## config.mk

```make
export PLATFORM = asap7
export DESIGN_NAME = grant_burst_ctrl
export DESIGN_NICKNAME = d
export VERILOG_FILES = /design/src/rtl/grant_burst_ctrl.sv
export SDC_FILE = /design/constraint.sdc
export NUM_CORES = 1
export LEC_CHECK = 0
export BUFFER_PORTS_ARGS = -buffer_cell BUFx2_ASAP7_75t_R
export CORE_MARGIN = 1
export CORE_UTILIZATION = 48
export CORNER = WC
export DETAILED_ROUTE_END_ITERATION = 10
export MAX_ROUTING_LAYER = M5
export PLACE_DENSITY = 0.75
export SLEW_MARGIN = 20
export SYNTH_ARGS = -nofsm -noshare
export SYNTH_HDL_FRONTEND = slang
export SYNTH_SLANG_ARGS = --single-unit
```

## constraint.sdc

```tcl
# times in ps, capacitances in fF
create_clock -name clk -period 490 [get_ports clk]
set_clock_uncertainty 5 [all_clocks]
set_input_delay 49 -clock clk [delete_from_list [all_inputs] [get_ports clk]]
set_output_delay 49 -clock clk [all_outputs]
set_load 2 [all_outputs]
```

## src/rtl/grant_burst_ctrl.sv

```systemverilog
// Burst transfer controller: locks onto an upstream arbiter grant and streams
// BURST_LEN beats from the granted channel, with timeout and request-drop abort.
module grant_burst_ctrl #(
  parameter int DW        = 8,
  parameter int BURST_LEN = 4,
  parameter int TO_CYCLES = 15
) (
  input  logic          clk,
  input  logic          rst_n,
  input  logic [3:0]    req,
  input  logic [1:0]    gnt_idx,
  input  logic          gnt_vld,
  input  logic [DW-1:0] ch_data0,
  input  logic [DW-1:0] ch_data1,
  input  logic [DW-1:0] ch_data2,
  input  logic [DW-1:0] ch_data3,
  input  logic          out_rdy,
  output logic          arb_ena,
  output logic [3:0]    ack,
  output logic          out_vld,
  output logic [DW-1:0] out_data,
  output logic [1:0]    out_ch,
  output logic          out_last,
  output logic          busy,
  output logic          abort,
  output logic [7:0]    done_cnt
);

  typedef enum logic [1:0] {IDLE, LOCK, XFER, DONE} state_t;

  localparam logic [4:0] LAST_BEAT = 5'(BURST_LEN - 1);
  localparam logic [7:0] TO_LAST   = 8'(TO_CYCLES - 1);

  state_t        state;
  logic [1:0]    cur_idx;
  logic [4:0]    beat_cnt;
  logic [7:0]    to_cnt;
  logic [DW-1:0] sel_data;
  logic          beat_ok;

  always_comb begin
    sel_data = '0;
    case (cur_idx)
      2'd0: sel_data = ch_data0;
      2'd1: sel_data = ch_data1;
      2'd2: sel_data = ch_data2;
      2'd3: sel_data = ch_data3;
      default: sel_data = '0;
    endcase
  end

  // out_vld is a registered copy of "state == XFER"; beat handshake is combinational
  always_comb begin
    beat_ok  = out_vld & out_rdy;
    out_last = out_vld & (beat_cnt == LAST_BEAT);
    ack      = beat_ok ? (4'b0001 << cur_idx) : 4'b0000;
    out_data = out_vld ? sel_data : '0;
    out_ch   = cur_idx;
  end

  always_ff @(posedge clk or negedge rst_n) begin
    if (!rst_n) begin
      state    <= IDLE;
      cur_idx  <= '0;
      beat_cnt <= '0;
      to_cnt   <= '0;
      done_cnt <= '0;
      arb_ena  <= 1'b1;
      busy     <= 1'b0;
      out_vld  <= 1'b0;
      abort    <= 1'b0;
    end else begin
      case (state)
        IDLE: begin
          if (gnt_vld && req[gnt_idx]) begin
            cur_idx <= gnt_idx;
            state   <= LOCK;
            arb_ena <= 1'b0;
            busy    <= 1'b1;
          end
        end
        LOCK: begin
          beat_cnt <= '0;
          to_cnt   <= '0;
          out_vld  <= 1'b1;
          state    <= XFER;
        end
        XFER: begin
          // accepted beat wins over request drop and timeout in the same cycle
          if (beat_ok) begin
            beat_cnt <= beat_cnt + 5'd1;
            to_cnt   <= '0;
            if (beat_cnt == LAST_BEAT) begin
              state    <= DONE;
              out_vld  <= 1'b0;
              done_cnt <= done_cnt + 8'd1;
            end
          end else if (!req[cur_idx] || to_cnt == TO_LAST) begin
            state   <= DONE;
            out_vld <= 1'b0;
            abort   <= 1'b1;
          end else begin
            to_cnt <= to_cnt + 8'd1;
          end
        end
        DONE: begin
          state   <= IDLE;
          arb_ena <= 1'b1;
          busy    <= 1'b0;
          abort   <= 1'b0;
        end
        default: state <= IDLE;
      endcase
    end
  end

endmodule

```

After elaboration in Yosys (flattened, before gate mapping)
Index checks and enable logic that the tools add are counted.
{"block": "totals", "reg_bits": 29, "in_bits": 42, "output_inout_bits": 27, "word_cells": 76}
{"block": "op_classes", "addsub": 3, "order_cmp": 2, "n_eq_ne": 15, "shifts": 1, "mux": 28, "n_bitwise": 2, "n_reduce_logical": 16}
{"operator": "8-bit case mux with 4 select lines", "count": 1}
{"operator": "8-bit two-way mux", "count": 3}
{"operator": "8-bit by 1-bit adder with 8-bit output, second input constant", "count": 2}
{"operator": "8-bit case mux with 2 select lines", "count": 1}
{"operator": "3-bit AND reduction", "count": 4}
{"operator": "5-bit case mux with 2 select lines", "count": 1}
{"operator": "1-bit two-way mux", "count": 9}
{"operator": "3-bit != test, second input constant", "count": 3}
{"operator": "2-bit equality test, second input constant", "count": 4}
{"operator": "8-bit by 4-bit equality test with 1-bit output, second input constant", "count": 1}
{"operator": "2-bit two-way mux", "count": 4}
{"operator": "2-bit != test, second input constant", "count": 4}
{"operator": "1-bit case mux with 2 select lines", "count": 4}
{"operator": "2-bit case mux with 4 select lines", "count": 1}
{"operator": "2-bit AND reduction", "count": 4}
{"operator": "2-bit by 3-bit less-than comparator with 1-bit output, second input constant", "count": 2}
{"operator": "2-bit nonzero test", "count": 3}
{"operator": "5-bit by 1-bit adder with 5-bit output, second input constant", "count": 1}
{"operator": "5-bit by 2-bit equality test with 1-bit output, second input constant", "count": 1}
{"operator": "5-bit two-way mux", "count": 1}
{"operator": "1-bit binary-select mux with 2-bit select", "count": 2}
{"operator": "2-bit by 1-bit equality test with 1-bit output, second input constant", "count": 2}
{"operator": "2-bit zero test", "count": 2}
{"operator": "4-bit two-way mux", "count": 1}
{"operator": "5 further kinds", "count": 6}

Logic depth before layout (Yosys ltp)
Gate-level depths: netlist (run 1).
{"block": "depth", "ltp_word": 7, "depth_mapped": 8, "ltp_nobuf": 5}

Worst setup path before layout (run 1)
Ideal clock, no wire load.
{"block": "synth_timing", "path_type": "register -> output", "start": "register cur_idx[1] (netlist: out_ch[1])", "end": "output out_data[0]", "t_arrival_ps": 379.9, "required_ps": 436.0, "setup_slack_ps": 56.1, "path_stages_with_launch": 7, "n_path_buf": 3, "path_cell_list": "DFFASRHQNx1 -> BUFx2 -> INVx1 -> BUFx2 -> AO21x1 -> OA211x2 -> BUFx2"}
{"block": "synth_between", "elab_chain_len": 3, "word_cells_on_any_way": 6, "classes_between": "eq/ne: 3; mux: 2; reduce/logical: 1"}
{"item": "start, declared", "line": "35", "source": "logic [1:0] cur_idx;"}
{"item": "start signal, assigned", "line": "76", "source": "cur_idx <= gnt_idx;"}
{"item": "2-bit equality test, or another cell as far along", "line": "43", "source": "case (cur_idx)"}
{"item": "8-bit case mux with 4 select lines *", "line": "43"}
{"item": "8-bit two-way mux *", "line": "57", "source": "out_data = out_vld ? sel_data : '0;"}
{"item": "end, declared", "line": "21", "source": "output logic [DW-1:0] out_data,"}
Every way passes the cells marked *; elsewhere a longest branch is shown, timed or not.

Final worst setup path (run 1)
{"block": "layout_timing", "start": "register cur_idx[1] (netlist: out_ch[1])", "end": "output out_data[6]"}
Same word-level chain as after synthesis.

==> results of run 1 <==
==> cell type report <==
cell class,instances,area [um2]
clock buffers,7,0.773
clock inverters,1,0.0875
fillers,342,21.0
inverters,32,1.46
multi-input cells,155,15.7
flip-flops and latches,29,11.0
well taps,56,1.63
tie cells,29,1.27
repair buffers,84,6.28
==> worst register-to-register path, stage by stage (launching register included) <==
cell	delay [ps]
DFFASRHQNx1	102
BUFx3	36
BUFx2	37
NAND2x1	16
OA211x2	58
OR4x1	96
NAND2x1	46
AO32x1	43
==> cell usage after synthesis (all sizes together) <==
cell type  instances
OR5                4
AOI21              2
BUF               20
AND5               1
OA22               2
AND4               1
NAND2             13
OR2               11
TIEHI              1
INV               32
DFFASRHQN         29
NOR2               8
AOI22              1
AO32               2
XNOR2              8
AO21              21
OR4                8
OA211             14
OR3                6
AND3              13
XOR2               2
AND2              25
AOI211             1
OAI21              7
OA21               5
==> path summary, 6_finish.rpt <==
path                                start          end  slack [ps]
worst max-delay path            out_ch[1]  out_data[6]          16
worst max register to register  out_ch[1]    to_cnt[6]          25
min in group clk                  gnt_vld     state[0]          24
max in group asynchronous           rst_n      arb_ena         369
worst min register to register       busy         busy          80
worst min-delay path                rst_n        abort          14
==> metrics by stage <==
| stage | TNS [ps] | hold slack [ps] |
|---|---|---|
| after global placement | 0 | 80.1 |
| after detailed placement | 0 | 80.9 |
| after global routing | -0.0728 | 15.1 |
| final | 0 | 13.6 |
| after CTS | 0 | 1.04 |
| after floorplan | 0 | 1.16 |
==> where the power goes <==
group	switching, mW	internal [mW]	leakage, nW
Combinational	0.0831	0.0904	322
Sequential	0.0149	0.0649	64.1
Clock	0.0197	0.0223	14.6
Total	0.118	0.178	400
==> metal layers <==
metal  vias to the layer above  part of all wire
M3                         161              0.45
M2                        1242              0.39
M5                           0             0.056
M6                           0                 0
M4                          40              0.10
M7                           -                 0
M1                         950                 -
==> repair_timing <==
item                                    in CTS  in global routing
hold endpoints to repair                    23                  2
endpoints found under the setup margin       8                  8
hold buffers                                 1                  2
gates resized for setup                      1                  6
gates cloned                                 0                  1
setup buffers                                2                  2
==> cell families after synthesis <==
family	Yosys count	share of synthesized area
DFF	29	0.369
buffers and inverters	52	0.105
AOI/OAI and AO/OA	55	0.197
xor gates and xnor gates	10	0.0552
other	1	0.00147
and+or+nand+nor	90	0.273
==> flip-flops by register name, indices dropped and copies added (netlist names) <==
register,count
done_cnt,8
to_cnt,8
out_ch,2
out_vld,1
arb_ena,1
abort,1
busy,1
beat_cnt,5
state,2
==> impl_metrics.yaml, run 1 <==
setup_path:
  slowest_stage: "DFFASRHQNx1"
  path_delay_family: "buffers and inverters"
  cp_max_fo: 9
  path_cells: "BUFx3 > INVx1 > BUFx6f > AO21x1 > OR2x2 > OA211x2 > BUFx2"
  max_stage_delay_ps: 102
  end_kind: "output port"
  arrival_ps: 420
  ff2ff_path_depth: 7
  required_ps: 436
  cp.depth: 7
  crit_type: "reg -> out"
  worst-path-buf-inv: 4
  cp-start-kind: "register"
placement:
  numPortBuffers: 68
  pre_cts_ws_ps: 41.5
  place_area_um2: 36.6
  dp_hpwl_um: 472
  placed_cells: 377
  gp_congestion: 0.554
logic_synthesis:
  yosys.area.top_type_share: 0.369
  synthTopCellsByArea: "DFFASRHQNx1 (37%), AND2x2 (7.3%), AO21x1 (6.2%), OA211x2 (5.5%), INVx1 (4.4%)"
  ys_ff_latch: 29
  synth_warnings: 1
  synth_top_cell_by_area: "DFFASRHQNx1"
  netlist_instances: 237
  synth_seq_area_share: 0.369
  syn_avg_cell_area_um2: 0.126
  netlist_area_um2: 29.8
  ys_types: 31
drt:
  routed_wl_um: 611
  wl_m2_um: 237
  num_vias: 2393
  drtPass1Iterations: 3
  wl_m4_um: 62
  drc: 0
  wl_m3_um: 276
  drtIter0Drc: 70
  wl_per_cell_um: 1.55
  ant_nets: 0
  drt-vias-per-instance: 6.09
timing:
  finalSetupViolations: 0
  min_period_over_period: 0.967
  slew_violations: 0
  fmax_mhz: 2110
  slew_headroom: 0.406
  final_hold_viol_count: 0
  worst_pin_slew_ps: 190
  min_period_ps: 474
  layout_setup_ws_ps: 16.1
floorplan:
  die_w_um: 9.88
  rows: 28
  start_util: 0.504
  core_region_area_um2: 59.2
  io_pins: 69
  die_height_um: 9.88
  dieArea_um2: 97.7
cts:
  cts.sinks: 29
  ctsRootBufferMaster: "BUFx2"
  clk_latency_ps: 76
  clk_pin_slew_worst_paths_ps: 48
  cts_max_level: 2
  cts_made_buffers: 5
  cts_tree: "built"
  clock_path_buffers: 2
grt:
  use_m4: 0.0248
  grt.busiest_layer: "M2"
  grt_use_m3: 0.144
  grt_usage: 0.0996
  grt_first_pass_wirelength_um: 980
  grt_overflow: 0
  grt_pass1_vias: 2212
  grt_start_max_net_pins: 30
  use_m2: 0.171
run_status:
  outcome: "finished clean"
power:
  power_leakage_nw: 400
  total_power_uw: 296
  ir_worst_vdd_uv: 2300
  power.density_nw_per_um2: 7750
finish:
  drive_above_1_share: 0.469
  layout_common_cells: "BUFx2 (86), INVx1 (30), DFFASRHQNx1 (29), TIEHIx1 (29), AND2x2 (25)"
  final_common_cell: "BUFx2"
  fin_cells: 393
  area_delta_synth_final_pct: 28.0
  utilization: 0.645
  diodes: 0
  stdcell_area_um2: 38.2
  nNetsFinal: 378
job:
  cap_violations: 0
worst_hold_path:
  hold_class: "in -> async"
Note: power is estimated with default switching activity, not from simulation.
==> run 2, diff against run 1 <==
PLACE_DENSITY = 0.74   (was 0.75)
clock period = 565 ps   (was 490 ps; I/O delays follow)
==> run 2 against run 1 <==
Against the previous run: via count shrank 1.3%; worst setup slack gained 56 ps; clock-buffer cell count is the same; worst hold slack lost 7.8 ps; clock power shrank 33%; cell area shrank 3.0%; wire length shrank 1.3%; register-to-register slack gained 95 ps; die area is the same; non-clock buffer count shrank 10; largest cell class unchanged.
==> impl_metrics.yaml, run 2 (synthesis gave the netlist of run 1 again) <==
cts:
  clock_path_buffers: 2
  cts_tree: "built"
  clk_latency_ps: 73
  cts_made_buffers: 5
  cts_setup_buffers: 0
  cts_resized: 0
  clk_pin_slew_worst_paths_ps: 43
  postCtsHoldBufs: 0
  cts_max_level: 2
  ctsRootBufferMaster: "BUFx2"
  cts.sinks: 29
grt:
  grt_first_pass_wirelength_um: 999
  grt_pass1_vias: 2206
  grt_usage: 0.101
  grt_overflow: 0
  grt_start_max_net_pins: 30
setup_path:
  path_delay_family: "flip-flops"
  max_stage_delay_ps: 105
  worst-path-buf-inv: 2
  cp_max_fo: 12
  slowest_stage: "DFFASRHQNx1"
  crit_top_cell: "BUFx2"
  path_cells: "BUFx2 > AND2x2 > AO21x1 > OR2x2 > OA211x2 > BUFx2"
  required_ps: 503
  crit_type: "reg -> out"
  end_kind: "output port"
  cp-start-kind: "register"
  arrival_ps: 431
power:
  clkPwrFrac: 0.117
  combinationalPowerShare: 0.588
  pwr-share-seq: 0.295
  p_int_uw: 141
  ir_worst_vdd_uv: 1720
  total_power_uw: 239
  switching_share: 0.409
  switching_power_uw: 97.9
  power_leakage_nw: 380
  power.density_nw_per_um2: 6470
floorplan:
  start_util: 0.504
  core_region_area_um2: 59.2
  die_w_um: 9.88
  rows: 28
  dieArea_um2: 97.7
  die_height_um: 9.88
  io_pins: 69
finish:
  nFillCells: 357
  nNetsFinal: 368
  reg_top3: "done_cnt (8), to_cnt (8), beat_cnt (5)"
  layout_common_cells: "BUFx2 (80), INVx1 (30), DFFASRHQNx1 (29), TIEHIx1 (29), AND2x2 (25)"
  drive_above_1_share: 0.451
  diodes: 0
  area_delta_synth_final_pct: 24.1
  final_common_cell: "BUFx2"
placement:
  numPortBuffers: 68
  gp_congestion: 0.567
  dp_hpwl_um: 473
drt:
  routed_wl_um: 603
  num_vias: 2363
  drc: 0
  drtIter0Drc: 38
  wl_per_cell_um: 1.58
  drt-vias-per-instance: 6.19
  drtPass1Iterations: 4
  ant_nets: 0
timing:
  min_period_ps: 492
  fin_hold_ws_ps: 5.81
  worst_pin_slew_ps: 195
  min_period_over_period: 0.872
  final_hold_viol_count: 0
  slew_headroom: 0.391
  slew_violations: 0
  grt_setup_unrepaired: "no"
  finalSetupViolations: 0
  fmax_mhz: 2030
  fin_tns_setup_ps: 0
worst_hold_path:
  hold_class: "in -> async"
job:
  cap_violations: 0
run_status:
  outcome: "finished clean"
## run 2: cell types whose count changed in the layout (fill, tap and decap cells not counted), sizes merged
cell | previous run | this run
BUF | 91 | 81
INV | 33 | 32
## run 2: cell type report
| cell class | instances | area [um2] | share of cell area |
|---|---|---|---|
| flip-flops and latches | 29 | 11.0 | 0.297 |
| well taps | 56 | 1.63 | 0.0441 |
| clock buffers | 7 | 0.612 | 0.0165 |
| inverters | 32 | 1.46 | 0.0394 |
| repair buffers | 74 | 5.39 | 0.146 |
| tie cells | 29 | 1.27 | 0.0343 |
| multi-input cells | 155 | 15.7 | 0.423 |
## run 2: path summary, 6_finish.rpt
path / slack [ps] / end / cells past startpoint / from
max in group asynchronous: 450 / arb_ena / 1 / rst_n
min in group clk: 11 / out_ch[0] / 2 / gnt_idx[0]
setup reg to reg: 120 / to_cnt[6] / 6 / out_ch[1]
hold / removal: 6 / to_cnt[5] / 1 / rst_n
hold reg to reg: 83 / busy / 1 / busy
setup / recovery: 73 / out_data[6] / 6 / out_ch[1]
## run 2: routing by layer
metal  GRT usage  vias up  routed length (um)
M7             -        -                   0
M6             -        0                   0
M5        0.0332        0                  34
M4        0.0256       43                  59
M3         0.139      161                 265
M2         0.185     1229                 243
M1             -      930                   -
## run 2: power by group through the flow
stage	clock network (mW)	logic, mW	registers (mW)
floorplan	0	0.123	0.0681
global placement	0	0.140	0.0715
detailed placement	0	0.141	0.0717
CTS	0.0283	0.141	0.0706
global route	0.0297	0.148	0.0718
finish	0.0281	0.141	0.0707
## run 2: worst register-to-register path, stage delays in order, from the launching register on
cell and delay [ps]:
DFFASRHQNx1 99, BUFx2 57, NAND2x1 20, OA211x2 58
OR4x1 94, AO32x1 63, AO32x1 46
## run 2: stage by stage
| step | utilization | cell area [um2] | cells | worst slack, ps |
|---|---|---|---|---|
| after detailed placement | 0.615 | 36.4 | 375 | 128 |
| after CTS | 0.626 | 37.0 | 382 | 68.2 |
| final | 0.626 | 37.0 | 382 | 72.5 |
| after global placement | 0.615 | 36.4 | 375 | 132 |
| after floorplan | - | 31.1 | 265 | 124 |
| after global routing | 0.626 | 37.0 | 382 | 54.5 |
==> run 3, diff against run 2 <==
BUFFER_PORTS_ARGS = -buffer_cell BUFx4_ASAP7_75t_R   (was -buffer_cell BUFx2_ASAP7_75t_R)
GPL_ROUTABILITY_DRIVEN = 0   (was unset)
==> run 3 against run 2 <==
Against the previous run: utilization up 3.8 points; combinational power up 6%; total power up 8.0%; cell area up 6.1%; first-iteration DRC count down 11%; cell count up 0.26%; sequential power up 2%; non-clock buffer count unchanged; maximum frequency down 9.3%; global-route usage up 0.29 points.
==> impl_metrics.yaml, run 3 (synthesis gave the netlist of run 1 again) <==
drt:
  routed_wl_um: 609
  wl_per_cell_um: 1.59
  ant_nets: 0
  num_vias: 2342
  drc: 0
  drtPass1Iterations: 3
  drt-vias-per-instance: 6.11
  drtIter0Drc: 34
grt:
  grt_use_m3: 0.142
  grt_first_pass_wirelength_mm: 1.02
  grt_usage: 0.104
  grt_overflow: 0
  use_m2: 0.191
  grt.busiest_layer: "M2"
  grt_pass1_vias: 2191
  grt_start_max_net_pins: 30
  use_m4: 0.0244
timing:
  slew_violations: 0
  min_period_ps: 543
  min_period_over_period: 0.961
  fin_tns_setup_ps: 0
  slew_headroom: 0.424
  worst_pin_slew_ps: 184
  final_hold_viol_count: 0
  fin_hold_ws_ps: 3.88
  finalSetupViolations: 0
  grt_setup_unrepaired: "no"
  fmax_mhz: 1840
floorplan:
  io_pins: 69
  die_w_um: 9.88
  dieArea_um2: 97.7
  start_util: 0.504
  die_height_um: 9.88
  rows: 28
  core_region_area_um2: 59.2
setup_path:
  arrival_ps: 482
  cp-start-kind: "register"
  required_ps: 503
  slowest_stage: "DFFASRHQNx1"
  crit_type: "reg -> out"
  worst-path-buf-inv: 2
  max_stage_delay_ps: 125
  path_delay_family: "buffers and inverters"
  path_cells: "INVx1 > AO21x1 > OR2x2 > OA211x2 > BUFx4"
  end_kind: "output port"
  cp_max_fo: 19
finish:
  reg_top3: "done_cnt (8), to_cnt (8), beat_cnt (5)"
  final_common_cell: "BUFx4"
  nNetsFinal: 368
  drive_above_1_share: 0.453
  diodes: 0
  nFillCells: 341
  utilization: 0.664
  layout_common_cells: "BUFx4 (68), INVx1 (30), DFFASRHQNx1 (29), TIEHIx1 (29), AND2x2 (25)"
  area_delta_synth_final_pct: 31.7
  stdcell_area_um2: 39.3
cts:
  cts_tree: "built"
  clock_path_buffers: 2
  cts_made_buffers: 5
  clk_latency_ps: 78
  cts_max_level: 2
  cts.sinks: 29
  ctsRootBufferMaster: "BUFx2"
  clk_pin_slew_worst_paths_ps: 46
run_status:
  outcome: "finished clean"
placement:
  dp_hpwl_um: 477
  numPortBuffers: 68
  place_area_um2: 38.3
worst_hold_path:
  hold_class: "in -> async"
job:
  cap_violations: 0
power:
  power.density_nw_per_um2: 6590
  ir_worst_vdd_uv: 1680
  power_leakage_nw: 445
run 3: cell type report:
type,instances,area (um2),area share
clock inverters,1,0.0875,0.00223
flip-flops and latches,29,11.0,0.280
multi-input cells,155,15.7,0.399
well taps,56,1.63,0.0416
repair buffers,74,7.39,0.188
tie cells,29,1.27,0.0323
inverters,32,1.46,0.0371
clock buffers,7,0.773,0.0197
run 3: worst paths after layout:
check	from	to	slack, ps	cells past startpoint
max in group asynchronous	rst_n	arb_ena	474	2
worst min register to register	busy	busy	84	1
worst max register to register	state[1]	done_cnt[7]	114	4
worst min-delay path	rst_n	to_cnt[0]	4	2
worst max-delay path	out_ch[1]	out_data[4]	22	5
min in group clk	gnt_idx[0]	out_ch[0]	19	2
run 3: where the power goes:
group | leakage, nW | switching (mW) | total, mW | internal, mW
Sequential | 64.1 | 0.0160 | 0.0723 | 0.0563
Clock | 14.6 | 0.0176 | 0.0369 | 0.0193
Combinational | 367 | 0.0664 | 0.149 | 0.0827
run 3: repair_timing:
action,CTS,global route
endpoints found under the hold margin,28,0
resized for setup,0,1
hold buffers,1,0
setup endpoints to repair,0,8
setup buffers,0,1
run 3: worst reg2reg max path, delay by kind of cell (launching register included):
kind	cells	stage delay [ps]
xor+xnor	1	21
flops	1	152
simple gates	3	244
run 3: stage by stage:
step,instances,power [mW],setup WS [ps]
2_1_floorplan,265,0.191,124
3_3_place_gp,373,0.221,103
3_5_place_dp,373,0.222,100
4_1_cts,382,0.259,7.23
5_1_grt,383,0.269,1.17
6_report,383,0.259,22.0
run 3: metal layers:
metal / part of all wire / routed length [um]
M2: 0.42 / 257
M3: 0.43 / 264
M4: 0.082 / 50
M5: 0.061 / 37
M6: 0 / 0
M7: 0 / 0
